[config.mk]
export PLATFORM = asap7
export DESIGN_NAME = instr_fetch_unit
export DESIGN_NICKNAME = d
export VERILOG_FILES = /design/src/rtl/instr_fetch_unit.sv
export SDC_FILE = /design/constraint.sdc
export NUM_CORES = 1
export LEC_CHECK = 0
export ABC_AREA = 1
export BUFFER_PORTS_ARGS = -buffer_cell BUFx2_ASAP7_75t_R
export CAP_MARGIN = 40
export CORE_MARGIN = 1.5
export CORE_UTILIZATION = 40
export CORNER = TC
export CTS_BUF_LIST = BUFx8_ASAP7_75t_R BUFx16f_ASAP7_75t_R
export CTS_CLUSTER_DIAMETER = 8
export DETAILED_ROUTE_END_ITERATION = 6
export MAX_ROUTING_LAYER = M5
export PLACE_DENSITY = 0.64
export REMOVE_ABC_BUFFERS = 1
export SETUP_SLACK_MARGIN = 50.0
export SLEW_MARGIN = 20
export SYNTH_ARGS = -nofsm -noshare
export SYNTH_HDL_FRONTEND = slang
export SYNTH_SLANG_ARGS = --single-unit
[constraint.sdc]
# times in ps, capacitances in fF
create_clock -name clk -period 410 [get_ports clk]
set_clock_uncertainty 15 [all_clocks]
set_input_delay 82 -clock clk [delete_from_list [all_inputs] [get_ports clk]]
set_output_delay 82 -clock clk [all_outputs]
set_load 1 [all_outputs]
[src/rtl/instr_fetch_unit.sv]
// Fetch stage: PC generation, synchronous imem reads, and a small credit-checked
// FIFO presenting fetched words to the decoder; redirects flush all stale fetches.
module instr_fetch_unit #(
    parameter int unsigned       ADDR_W   = 32,
    parameter logic [ADDR_W-1:0] RESET_PC = '0,
    parameter int unsigned       DEPTH    = 2
) (
    input  logic              clk,
    input  logic              rst_n,
    output logic              imem_req,
    output logic [ADDR_W-1:0] imem_addr,
    input  logic [31:0]       imem_rdata,
    input  logic              redirect_valid,
    input  logic [ADDR_W-1:0] redirect_pc,
    output logic              instr_valid,
    input  logic              instr_ready,
    output logic [31:0]       instruction,
    output logic [ADDR_W-1:0] instr_pc
);

    localparam int unsigned CNT_W = $clog2(DEPTH + 1);
    localparam int unsigned SUM_W = CNT_W + 1;
    localparam int unsigned IDX_W = $clog2(DEPTH);
    localparam logic [ADDR_W-1:0] PC_INIT = {RESET_PC[ADDR_W-1:2], 2'b00};

    typedef struct packed {
        logic [31:0]       word;
        logic [ADDR_W-1:0] pc;
    } entry_t;

    logic [ADDR_W-1:0] pc_q, pc_d;
    logic [ADDR_W-1:0] inflight_pc_q, inflight_pc_d;
    logic              inflight_q;
    logic [CNT_W-1:0]  count_q, count_d;
    entry_t            fifo_q [DEPTH];
    entry_t            fifo_d [DEPTH];
    logic              pop;
    logic              push;
    logic [SUM_W-1:0]  credit_used;
    logic [IDX_W-1:0]  tail_idx;
    logic              unused_redirect_bits;

    // Redirect hides the head so nothing is consumed in the flush cycle.
    assign instr_valid = (count_q != '0) && !redirect_valid;
    assign pop         = instr_valid && instr_ready;
    assign push        = inflight_q && !redirect_valid;

    // Credit covers buffered words plus the read still in flight.
    assign credit_used = SUM_W'(count_q) + SUM_W'(inflight_q) - SUM_W'(pop);
    assign imem_req    = rst_n && !redirect_valid && (credit_used < SUM_W'(DEPTH));
    assign imem_addr   = pc_q;

    assign instruction = fifo_q[0].word;
    assign instr_pc    = fifo_q[0].pc;
    assign tail_idx    = IDX_W'(count_q - CNT_W'(pop));

    assign unused_redirect_bits = ^redirect_pc[1:0];

    // Next-state for PC, count and the shift-register FIFO (entry 0 is the head).
    always_comb begin
        pc_d          = pc_q;
        inflight_pc_d = inflight_pc_q;
        count_d       = count_q;
        fifo_d        = fifo_q;
        if (redirect_valid) begin
            pc_d    = {redirect_pc[ADDR_W-1:2], 2'b00};
            count_d = '0;
        end else begin
            if (imem_req) begin
                pc_d          = pc_q + ADDR_W'(4);
                inflight_pc_d = pc_q;
            end
            count_d = count_q + CNT_W'(push) - CNT_W'(pop);
            if (pop) begin
                for (int i = 0; i < int'(DEPTH) - 1; i++) begin
                    fifo_d[i] = fifo_q[i+1];
                end
            end
            if (push) begin
                fifo_d[tail_idx] = {imem_rdata, inflight_pc_q};
            end
        end
    end

    always_ff @(posedge clk or negedge rst_n) begin
        if (!rst_n) begin
            pc_q          <= PC_INIT;
            inflight_q    <= 1'b0;
            inflight_pc_q <= '0;
            count_q       <= '0;
            for (int i = 0; i < int'(DEPTH); i++) begin
                fifo_q[i] <= '0;
            end
        end else begin
            pc_q          <= pc_d;
            inflight_q    <= imem_req;
            inflight_pc_q <= inflight_pc_d;
            count_q       <= count_d;
            fifo_q        <= fifo_d;
        end
    end

endmodule

==> After elaboration in Yosys (flattened, before gate mapping) <==
Index checks and enable logic that the tools add are counted.
W data, S select, Z words.
{ "classes": {"add_sub_neg": 6, "order_cmp": 3, "n_reduce_logical": 11, "n_bitwise": 2, "mux": 9} }
{ "ops": {"columns": ["op", "n"], "rows": [
  ["$mux W64", 3],
  ["$bwmux W128", 1],
  ["$mux W128", 1],
  ["$demux W64 S1", 1],
  ["$mux W32", 2],
  ["$add A32 B3 Y32 const B", 1],
  ["$logic_and A1 B1 Y1", 6],
  ["$reduce_and A2 Y1", 2],
  ["$reduce_bool A2 Y1", 2],
  ["$add A2 B1 Y3", 1],
  ["$lt A3 B2 Y1 const B", 1],
  ["$sub A3 B1 Y3", 1],
  ["$add A2 B1 Y2", 1],
  ["$ge A2 B2 Y1 const B", 1],
  ["$lt A2 B1 Y1 const B", 1],
  ["$mux W2", 1],
  ["$not A1 Y2", 1],
  ["$sub A2 B1 Y2", 1],
  ["$logic_not A1 Y1", 1],
  ["$not A1 Y1", 1],
  ["$sub A1 B1 Y1", 1]
]} }
{ "word_totals": {"out_inout_bits": 98, "inputBits": 68, "regBits": 195, "wordCells": 39} }

==> Logic depth before layout (Yosys ltp) <==
Gate-level depths: netlist of run 1.
{ "depth": {"word_depth": 11, "depth_mapped": 10, "mapped_depth_nobuf": 8} }

==> Least setup slack after synthesis of run 1 <==
OpenSTA, ideal clock, no wires.
{ "synth_path": {"path_kind": "input to output", "startpoint": "in redirect_valid", "endpoint": "out imem_req", "path_slack_ps": 56.2, "path_stages": 6, "t_required_ps": 313.0, "arrival_ps": 256.8, "path_buffers": 2, "cell_sequence": "BUFx6f AOI21x1 NAND3x1 AOI21x1 NOR3x2 BUFx3"} }
{ "synth_between": {"elab_chain_len": 6, "word_cells_on_any_way": 7, "classes_between": "add/sub: 1; order compare: 1; reduce/logical: 5"} }
{ "synth_rtl": {"columns": ["element", "line_no", "source"], "rows": [
  ["start: declaration", "13", "input logic redirect_valid,"],
  ["$logic_not A1 Y1", "44", "assign instr_valid = (count_q != '0) && !redirect_valid;"],
  ["$logic_and A1 B1 Y1", "44", null],
  ["named net instr_valid", "15", "output logic instr_valid,"],
  ["$logic_and A1 B1 Y1", "45", "assign pop = instr_valid && instr_ready;"],
  ["$sub A3 B1 Y3", "49", "assign credit_used = SUM_W'(count_q) + SUM_W'(inflight_q) - SUM_W'(pop);"],
  ["$lt A3 B2 Y1", "50", "assign imem_req = rst_n && !redirect_valid && (credit_used < SUM_W'(DEPTH));"],
  ["$logic_and A1 B1 Y1", "50", null],
  ["end: declaration", "10", "output logic imem_req,"]
]} }
The timed path passes the listed nets, and every way through them passes these cells.

==> Worst setup path in the final report of run 1 <==
{ "layout_path": {"startpoint": "reg count_q[0]", "endpoint": "reg fifo_q, in the netlist instruction[12]"} }
{ "layout_between": {"elab_chain_len": 11, "word_cells_on_any_way": 14, "classes_between": "add/sub: 1; order compare: 2; mux: 6; bitwise: 1; reduce/logical: 4"} }
{ "layout_rtl": {"columns": ["element", "line_no", "source"], "rows": [
  ["start: declaration", "34", "logic [CNT_W-1:0] count_q, count_d;"],
  ["start signal: assignment", "98", "count_q <= count_d;"],
  ["$reduce_bool A2 Y1", "44", null],
  ["$logic_and A1 B1 Y1", "44", null],
  ["$logic_and A1 B1 Y1", "45", null],
  ["$sub A1 B1 Y1", "55", "assign tail_idx = IDX_W'(count_q - CNT_W'(pop));"],
  ["$not A1 Y2 (implied by the code)", "80", "fifo_d[tail_idx] = {imem_rdata, inflight_pc_q};"],
  ["$ge A2 B2 Y1 (implied by the code) / $lt A2 B1 Y1 (equally long branches)", "80", null],
  ["$logic_and A1 B1 Y1 (implied by the code)", "80", null],
  ["$mux W64 (implied by the code)", "80", null],
  ["$demux W64 S1", "80", null],
  ["$bwmux W128", "80", null],
  ["$mux W128 (*)", "79", "if (push) begin"],
  ["end signal: assignment", "99", "fifo_q <= fifo_d;"],
  ["end: declaration", "35", "entry_t fifo_q [DEPTH];"]
]} }
Every way passes the cells marked *; elsewhere a longest branch is shown, timed or not. The select of a mux whose other input is x is not followed.
A chain may end at the register's enable or synchronous reset.

==> results of run 1 <==
[final cells by class]
| class | count | area [µm²] | area share, % |
|---|---|---|---|
| flip-flops and latches | 189 | 71.6 | 39.8 |
| tie cells | 191 | 8.35 | 4.64 |
| clock inverters | 14 | 1.39 | 0.769 |
| repair buffers | 196 | 16.9 | 9.40 |
| clock buffers | 17 | 5.31 | 2.95 |
| well taps | 144 | 4.20 | 2.33 |
| multi-input cells | 627 | 66.3 | 36.8 |
| inverters | 138 | 6.09 | 3.38 |
[worst paths after layout]
kind	from	endpoint	slack [ps]	cells past startpoint
max in group asynchronous	rst_n	instruction[16]	234	4
setup reg to reg	count_q[0]	instruction[12]	-87	7
min in group asynchronous	rst_n	instruction[6]	15	3
setup / recovery	count_q[0]	instruction[12]	-87	7
hold reg to reg	inflight_pc_q[3]	inflight_pc_q[3]	41	1
hold / removal	imem_rdata[21]	fifo_q[53]	8	2
[where the power goes]
part / total [mW] / switching (mW) / internal, mW / leakage (nW)
logic: 0.502 / 0.252 / 0.250 / 80.6
clock network: 0.525 / 0.234 / 0.291 / 9.77
registers: 0.783 / 0.116 / 0.666 / 31.7
total: 1.81 / 0.602 / 1.21 / 122
[cells in the mapped netlist (7+ instances only)]
| cell type | instances |
|---|---|
| AO21x1 | 63 |
| OAI21x1 | 111 |
| NAND3x1 | 7 |
| DFFASRHQNx1 | 189 |
| INVx1 | 136 |
| AOI21x1 | 36 |
| NOR2x1 | 136 |
| AND2x2 | 33 |
| XOR2x2 | 11 |
| BUFx2 | 108 |
| NAND2x1 | 85 |
| OAI22x1 | 62 |
| BUFx3 | 11 |
| OA21x2 | 70 |
[per-stage QoR]
step	setup slack, ps	setup TNS [ps]
5_1_grt	35.4	0
6_report	-87.1	-2473
3_5_place_dp	38.9	0
4_1_cts	40.3	0
3_3_place_gp	44.3	0
2_1_floorplan	-671	-60350
[critical path: cells and delay by family, from the launching register on]
family,cells,cell delay [ps]
simple gates,2,29
buf+inv,3,89
flops,1,72
compound gates,2,97
[state kept, by name, indices dropped and copies added (netlist names)]
signal / flops
imem_addr: 30
fifo_q: 62
instr_pc: 32
count_q: 2
instruction: 32
inflight_pc_q: 30
inflight_q: 1
[per-layer routing]
layer | vias to the layer above | wire [µm] | track usage [%]
M5 | 0 | 106 | 2.27
M3 | 467 | 1510 | 14.8
M4 | 100 | 243 | 2.64
M1 | 3777 | - | -
M2 | 5680 | 1320 | 18.2
M6 | 0 | 0 | -
M7 | - | 0 | -
[repair_timing]
item | in CTS | in global routing
pin swaps | 4 | 5
setup buffers | 7 | 6
gates resized for setup | 3 | 4
hold endpoints to repair | 11 | 0
endpoints found under the setup margin | 1 | 20
gates cloned | 0 | 0
hold buffers | 3 | 0
[cell families after synthesis]
group           Yosys count  synth area share, %
buf+inv                 267                 10.6
flops                   189                 46.5
other cells               2               0.0568
xor+xnor                 12                 1.25
compound gates          343                 25.4
simple gates            272                 16.2
==> metrics.txt, run 1 <==
Leakage about 120 nW; Clock Latency Late Sink roughly 82 ps; WL final 3180 µm; ratio of total power to cell area 10,000 nW/µm²; Max clock buf depth 2; Final Non-Filler Cells about 1,500; share of cells above drive strength 1 25.6%; slew margin rel. -64.5%; grt ovf 0; gr usage total about a tenth; outcome finished with violations; Yosys reg bits between 150 and 200; worst min path class in -> reg; crit-path max cell delay 82 ps; final worst setup slack -87.1 ps; First-pass DRT Iterations 4; Worst VDD drop just under 0.004 V; number of global-route vias before repair about 9,400; CTS Buf Count 17; I/O pin count between 150 and 200; Tot Pwr 1.81 mW; H-tree levels 4; most frequent cells in the layout DFFASRHQNx1 (189), TIEHIx1 (189), BUFx2 (162), INVx1 (137), NOR2x1 (135); Post-Syn Area 154 µm²; CP max stage cell OA21x2; CTS root buf BUFx8; first-pass GRT wire length between 5000 and 6000 µm; hold slack 8.25 ps; CP Cell Sequence BUFx3, NAND3x2, BUFx3, NAND2x2, BUFx24, OA21x2, OAI22x1; GPL Wtd Cong 0.560; DR vias roughly 10,000; Chip Width 22.6 µm; Final Hold Vio Count 0; area leader, netlist DFFASRHQNx1; Post-DP HPWL 2230 µm; Synth top area share between 40% and 50%; DRC Markers 0; diode count 0; die area 512 µm²; Initial Util 40.4%; Worst Setup End Kind flip-flop; Max Slew Vio Count 76; Die Ht 22.6 µm; RSZ-0062 raised after global routing yes; per-cell routed wire length 2.10 µm; startpoint types flip-flop; fmax 2010 MHz; largest net degree at the start of global routing ~130; dpl cell area 172 µm²; drt via density 6.61; Core ar. approximately 380 µm²; worst-margin pin slew 526 ps; # placed instances 1,469; Core Util, Final 47.3%; Final nets about 1,400; Seq/Total Area, Yosys 46.5%; Max Cap Viol 0; CP max FO 112; syn_area_per_cell 0.142 µm²; design area 180 µm²; Mapped Cells 1,085; WP data required between 400 and 500 ps; final setup vio count 38; row count 72; critical path class reg -> reg; remaining antenna violation count 0; Layout area overhead 17.0%; DRT iter0 DRCs 164; violated checks slew limit, setup timing; fin crit share 121%; CTS tree built; Fill cells approximately 2,000; Netlist cell types 28; post-layout minimum cycle time 497 ps; most frequent CP cell BUFx3; asr flop ratio synth between 90% and 100%; CTS Sinks 189; PortBufs 161; ys flop type DFFASRHQNx1; Reg clk slew, reported paths 15 ps; CP arrival between 500 and 600 ps; Yosys warning total 1; top cells by area, synth DFFASRHQNx1 (47%), OAI21x1 (8.4%), NOR2x1 (7.7%)
(Power assumes the default switching activity.)
==> run 2: changes to the inputs <==
- CORE_UTILIZATION: 40 -> 50
- PLACE_DENSITY: 0.64 -> 0.75
==> run 2 against run 1 <==
  * The run now ends clean
  * Critical path depth increased by 1
  * Critical endpoint is now instruction[9]
  * Largest power group unchanged
  * Clock power increased by 3%
  * Combinational power decreased by 1%
  * Via count increased by 1.9%
  * Critical path type unchanged
==> metrics.txt, run 2 (synthesis results as in run 1) <==
most frequent CP cell BUFx3 (unchanged); Final Hold Vio Count 0 (unchanged); WP data required 449 ps (was 448 ps); WL final 3100 µm (was 3180 µm); I/O pin count 166 (unchanged); startpoint types flip-flop (unchanged); Chip Width 20.5 µm (was 22.6 µm); final setup vio count 0 (was 38); share of cells above drive strength 1 25.4% (was 25.6%); post-layout minimum cycle time 363 ps (was 497 ps); Worst VDD drop 0.00480 V (was 0.00392 V); FF-to-FF setup slack 47 ps (was -87 ps); CP max FO 46 (was 112); hold slack 8.80 ps (was 8.25 ps); crit-path max cell delay 73 ps (was 82 ps); per-cell routed wire length 2.07 µm (was 2.10 µm); CP max stage cell DFFASRHQNx1 (was OA21x2); Max clock buf depth 2 (unchanged); drt via density 6.81 (was 6.61); remaining antenna violation count 0 (unchanged); Clock Latency Late Sink 80 ps (was 82 ps); row count 64 (was 72); # placed instances 1,455 (was 1,469); CTS Buf Count 17 (unchanged); first-pass GRT wire length 4850 µm (was 5030 µm); diode count 0 (unchanged); M3 routed WL 1520 µm (was 1510 µm); Final Non-Filler Cells 1,499 (was 1,516); Max Slew Vio Count 0 (was 76); worst-margin pin slew 281 ps (was 526 ps); Initial Util 50.9% (was 40.4%); RR Startpoint count_q[0] (unchanged); fmax 2750 MHz (was 2010 MHz); Leakage 122 nW (about the same); Worst Hold Launch imem_rdata[25] (was imem_rdata[21]); Worst Setup End Kind flip-flop (unchanged); ratio of total power to cell area 10,100 nW/µm² (was 10,000 nW/µm²); Layout area overhead 16.7% (was 17.0%); DR WL M4 280 µm (was 243 µm); PortBufs 161 (unchanged); CTS tree built (unchanged); design area 180 µm² (about the same); die area 422 µm² (was 512 µm²); Post-DP HPWL 2100 µm (was 2230 µm); DR vias 10,213 (was 10,024); worst min path class in -> reg (unchanged); Core Util, Final 59.4% (was 47.3%); Tot Pwr 1.82 mW (was 1.81 mW); outcome finished clean (was finished with violations); setup_tns 0 ps (was -2473 ps); dpl cell area 171 µm² (was 172 µm²); gr usage total 11.3% (was 10.0%); CTS root buf BUFx8 (unchanged); Fill cells 1,668 (was 2,009); max reg flops 62 (unchanged); DRT iter0 DRCs 242 (was 164); DRC Markers 0 (unchanged); CP arrival 402 ps (was 535 ps); CP Cell Sequence BUFx3, NAND3x2, BUFx3, NAND2x2, BUFx24, BUFx16f, OA21x2, OAI22x1 (was BUFx3, NAND3x2, BUFx3, NAND2x2, BUFx24, OA21x2, OAI22x1); GPL Wtd Cong 0.583 (was 0.560); Biggest register fifo_q (unchanged); First-pass DRT Iterations 4 (unchanged); Reg clk slew, reported paths 17 ps (was 15 ps); slew margin rel. 12.3% (was -64.5%); final worst setup slack 46.6 ps (was -87.1 ps); WL M2 1200 µm (was 1320 µm); largest net degree at the start of global routing 137 (was 126); Critical path origin count_q[0] (unchanged); number of global-route vias before repair 9,328 (was 9,405); Die Ht 20.5 µm (was 22.6 µm); H-tree levels 4 (unchanged); CTS Sinks 189 (unchanged); fin crit share 88.6% (was 121%); Max Cap Viol 0 (unchanged); Core ar. 302 µm² (was 381 µm²); RSZ-0062 raised after global routing yes (unchanged); most frequent cells in the layout DFFASRHQNx1 (189), TIEHIx1 (189), BUFx2 (161), INVx1 (137), NOR2x1 (136) (was DFFASRHQNx1 (189), TIEHIx1 (189), BUFx2 (162), INVx1 (137), NOR2x1 (135)); Setup WS pre-CTS 38.7 ps (was 38.9 ps); grt ovf 0 (unchanged); Final nets 1,426 (was 1,428); critical path class reg -> reg (unchanged)
[run 2: cell types whose count changed in the layout (fill, tap and decap cells not counted), moves of 2 or more]
cell | previous run | this run
INVx3 | 5 | 3
BUFx10 | 2 | 4
BUFx24 | 4 | 2
BUFx8 | 1 | 3
BUFx6f | 4 | 7
BUFx3 | 21 | 17
[run 2: critical path, delay by kind of cell, from the launching register on]
kind                   cells  cell delay (ps)
DFF                        1               73
AOI/OAI and AO/OA          2               45
and+or+nand+nor            2               27
buffers and inverters      4              137
[run 2: path summary, 6_finish.rpt]
path,endpoint,cells past startpoint
min,instruction[25],3
max in group asynchronous,fifo_q[43],3
min in group asynchronous,fifo_q[33],3
min reg2reg,inflight_pc_q[3],1
max reg2reg,instruction[9],8
max,instruction[9],8
[run 2: routing by layer]
metal	part of all wire (%)	track usage (%)	vias up
M2	39	20.6	5772
M4	9.0	2.34	96
M5	3.2	2.28	0
M3	49	17.2	570
M6	0	-	0
M1	-	-	3775
M7	0	-	-
[run 2: cell type report]
class                   instances  area (µm²)  share of cell area [%]
tie cells                     191        8.35                    4.65
flip-flops and latches        189        71.6                    39.9
clock buffers                  19        5.66                    3.15
repair buffers                194        16.7                    9.29
multi-input cells             627        66.1                    36.8
well taps                     128        3.73                    2.08
inverters                     138        6.09                    3.39
clock inverters                13        1.31                   0.730
[run 2: timing repair]
| action | in CTS | in global routing |
|---|---|---|
| cloned | 0 | 2 |
| gates resized for setup | 3 | 0 |
| endpoints found under the setup margin | 1 | 44 |
| hold buffers | 2 | 0 |
| setup buffers | 7 | 0 |
| pin swaps | 4 | 1 |
| hold endpoints to repair | 5 | 0 |
[run 2: report_power, final]
group	total (mW)	switching [mW]	internal, mW
sequential	0.784	0.117	0.666
combinational	0.495	0.251	0.244
clock	0.541	0.235	0.306
total	1.82	0.603	1.22
==> run 3: changes to the inputs <==
- PLACE_DENSITY: 0.75 -> 0.72
- RECOVER_POWER: unset -> 50
==> run 3 against run 2 <==
  * The flow now finishes with violations (capacitance limit, slew limit)
  * Design area is 0.57% higher
  * Core utilization is 0.34 points higher
  * Sequential share of layout area is 0.23 points lower
  * Largest power group unchanged
  * Setup slack worse by 11 ps
  * Non-clock buffer count is 7 higher
  * First-iteration DRC count is 32% lower
  * Count of clock-buffer cells in the layout is 1 lower
  * Clock power is 0.9% higher
  * Routed wire length is 1.8% lower
  * Global-route usage is 0.18 points lower
  * Largest cell class unchanged
  * Maximum frequency is 3.0% lower
==> metrics.txt, run 3 (synthesis results as in run 1) <==
switching power 610 µW (was 603 µW); row count 64 (unchanged); worst-margin pin slew 486 ps (was 281 ps); post-layout minimum cycle time 375 ps (was 363 ps); first-pass GRT wire length 4770 µm (was 4850 µm); First-pass DRT Iterations 4 (unchanged); Fill cells 1,664 (was 1,668); fin crit share 91.4% (was 88.6%); CP max FO 62 (was 46); Chip Width 20.5 µm (unchanged); GPL Wtd Cong 0.568 (was 0.583); DRC Markers 0 (unchanged); number of global-route vias before repair 9,173 (was 9,328); die area 422 µm² (unchanged); RR Startpoint count_q[0] (unchanged); CTS Buf Count 17 (unchanged); Layout area overhead 17.3% (was 16.7%); per-cell routed wire length 2.02 µm (was 2.07 µm); Worst Hold Launch imem_rdata[28] (was imem_rdata[25]); Final Non-Filler Cells 1,505 (was 1,499); Core Util, Final 59.8% (was 59.4%); remaining antenna violation count 0 (unchanged); Clock Latency Late Sink 82 ps (was 80 ps); outcome finished with violations (was finished clean); diode count 0 (unchanged); grt ovf 0 (unchanged); combinational share of power 27.1% (was 27.2%); I/O pin count 166 (unchanged); gr usage total 11.1% (was 11.3%); H-tree levels 4 (unchanged); final setup vio count 0 (unchanged); Max Slew Vio Count 183 (was 0); WP data required 450 ps (was 449 ps); slew margin rel. -51.7% (was 12.3%); Multi-input gate area 66.2 µm² (was 66.1 µm²); Reg clk slew, reported paths 17 ps (about the same); worst reg-to-reg path cell count 7 (was 8); Hold Crit Depth 3 (unchanged); share of cells above drive strength 1 25.9% (was 25.4%); reg2reg end instruction[23] (was instruction[9]); FF-to-FF setup slack 35 ps (was 47 ps); Final Hold Vio Count 0 (unchanged); ratio of total power to cell area 10,100 nW/µm² (about the same); worst min path class in -> reg (unchanged); sequential share of power 43.0% (about the same); Max Cap Viol 1 (was 0); WL final 3040 µm (was 3100 µm); CP arrival 415 ps (was 402 ps); Seq. cell area 71.6 µm² (unchanged); Min-Delay Endpoint instruction[28] (was instruction[25]); PortBufs 161 (unchanged); # placed instances 1,457 (was 1,455); Die Ht 20.5 µm (unchanged); Sw Ratio 33.5% (was 33.1%); Final nets 1,433 (was 1,426); design area 181 µm² (was 180 µm²); RSZ-0062 raised after global routing yes (unchanged); Worst Setup End Kind flip-flop (unchanged); Max clock buf depth 2 (unchanged); Core ar. 302 µm² (unchanged); internal power 1.21 mW (was 1.22 mW); Post-DP HPWL 2080 µm (was 2100 µm); fmax 2670 MHz (was 2750 MHz); CTS root buf BUFx8 (unchanged); DR vias 10,128 (was 10,213); Leakage 123 nW (was 122 nW); hold slack 9.02 ps (was 8.80 ps); CTS Sinks 189 (unchanged); max reg flops 62 (unchanged); startpoint types flip-flop (unchanged); critical path class reg -> reg (unchanged); Initial Util 50.9% (unchanged); largest net degree at the start of global routing 125 (was 137); CTS tree built (unchanged); drt via density 6.73 (was 6.81); DRT iter0 DRCs 165 (was 242); dpl cell area 171 µm² (about the same); violated checks capacitance limit, slew limit; Biggest register fifo_q (unchanged); most frequent cells in the layout DFFASRHQNx1 (189), TIEHIx1 (189), BUFx2 (168), INVx1 (136), NOR2x1 (135) (was DFFASRHQNx1 (189), TIEHIx1 (189), BUFx2 (161), INVx1 (137), NOR2x1 (136)); Worst VDD drop 0.00477 V (was 0.00480 V); clock power share 29.9% (was 29.7%)
==> run 3: changes by cell type in the layout (fill, tap and decap cells not counted), sizes merged <==
cell     delta
INV         -3
BUF         +6
CKINVDC     +3
==> run 3: worst max-delay path by stage <==
stage                         from  depth (start not counted)              end  slack, ps
detailed placement  redirect_valid                          9    imem_addr[26]         45
global placement    redirect_valid                          9    imem_addr[26]         46
global route            count_q[0]                          8       fifo_q[61]         34
finish                  count_q[0]                          7  instruction[23]         35
floorplan           redirect_valid                          6     instr_pc[10]       -671
CTS                     count_q[0]                          5         imem_req         30
==> run 3: layout make-up <==
cell class	count	share of cell area, %
clock inverter	13	1.19
tap	128	2.07
multi-input combinational	627	36.6
sequential	189	39.7
clock buffer	18	3.03
tie	191	4.62
timing repair buffer	201	9.41
inverter	138	3.37
==> run 3: critical path: stages (launching register included) <==
cell         delay, ps
DFFASRHQNx1         76
AOI21x1             24
BUFx2               29
NOR2x1              19
NAND2x2             30
BUFx16f             32
NOR2x1              36
OAI22x1             20
==> run 3: timing repair <==
| item | in CTS | in global routing |
|---|---|---|
| endpoints found under the hold margin | 8 | 0 |
| gates resized for setup | 1 | 4 |
| pin swaps | 3 | 5 |
| setup endpoints to repair | 1 | 34 |
| setup buffers | 5 | 6 |
| cloned | 0 | 2 |
| hold buffers | 3 | 0 |
==> run 3: metrics by stage <==
step | total power, mW | setup WS (ps) | TNS [ps]
floorplan | 1.17 | -671 | -60350
finish | 1.82 | 35.2 | 0
detailed placement | 1.28 | 45.0 | 0
global placement | 1.27 | 45.7 | 0
CTS | 1.83 | 29.7 | 0
global route | 1.89 | 34.4 | 0
==> run 3: per-layer routing <==
metal | global-route usage, % | vias to the layer above | routed length [µm]
M1 | - | 3788 | -
M2 | 20.8 | 5735 | 1220
M3 | 16.3 | 513 | 1470
M4 | 2.15 | 92 | 241
M5 | 2.54 | 0 | 106
M6 | - | 0 | 0
M7 | - | - | 0
==> run 3: power groups by stage <==
| stage | clock, mW | combinational, mW | sequential [mW] |
|---|---|---|---|
| global placement | 0 | 0.484 | 0.791 |
| global route | 0.567 | 0.526 | 0.794 |
| CTS | 0.551 | 0.495 | 0.783 |
| floorplan | 0 | 0.390 | 0.777 |
| detailed placement | 0 | 0.490 | 0.793 |
| finish | 0.546 | 0.495 | 0.784 |
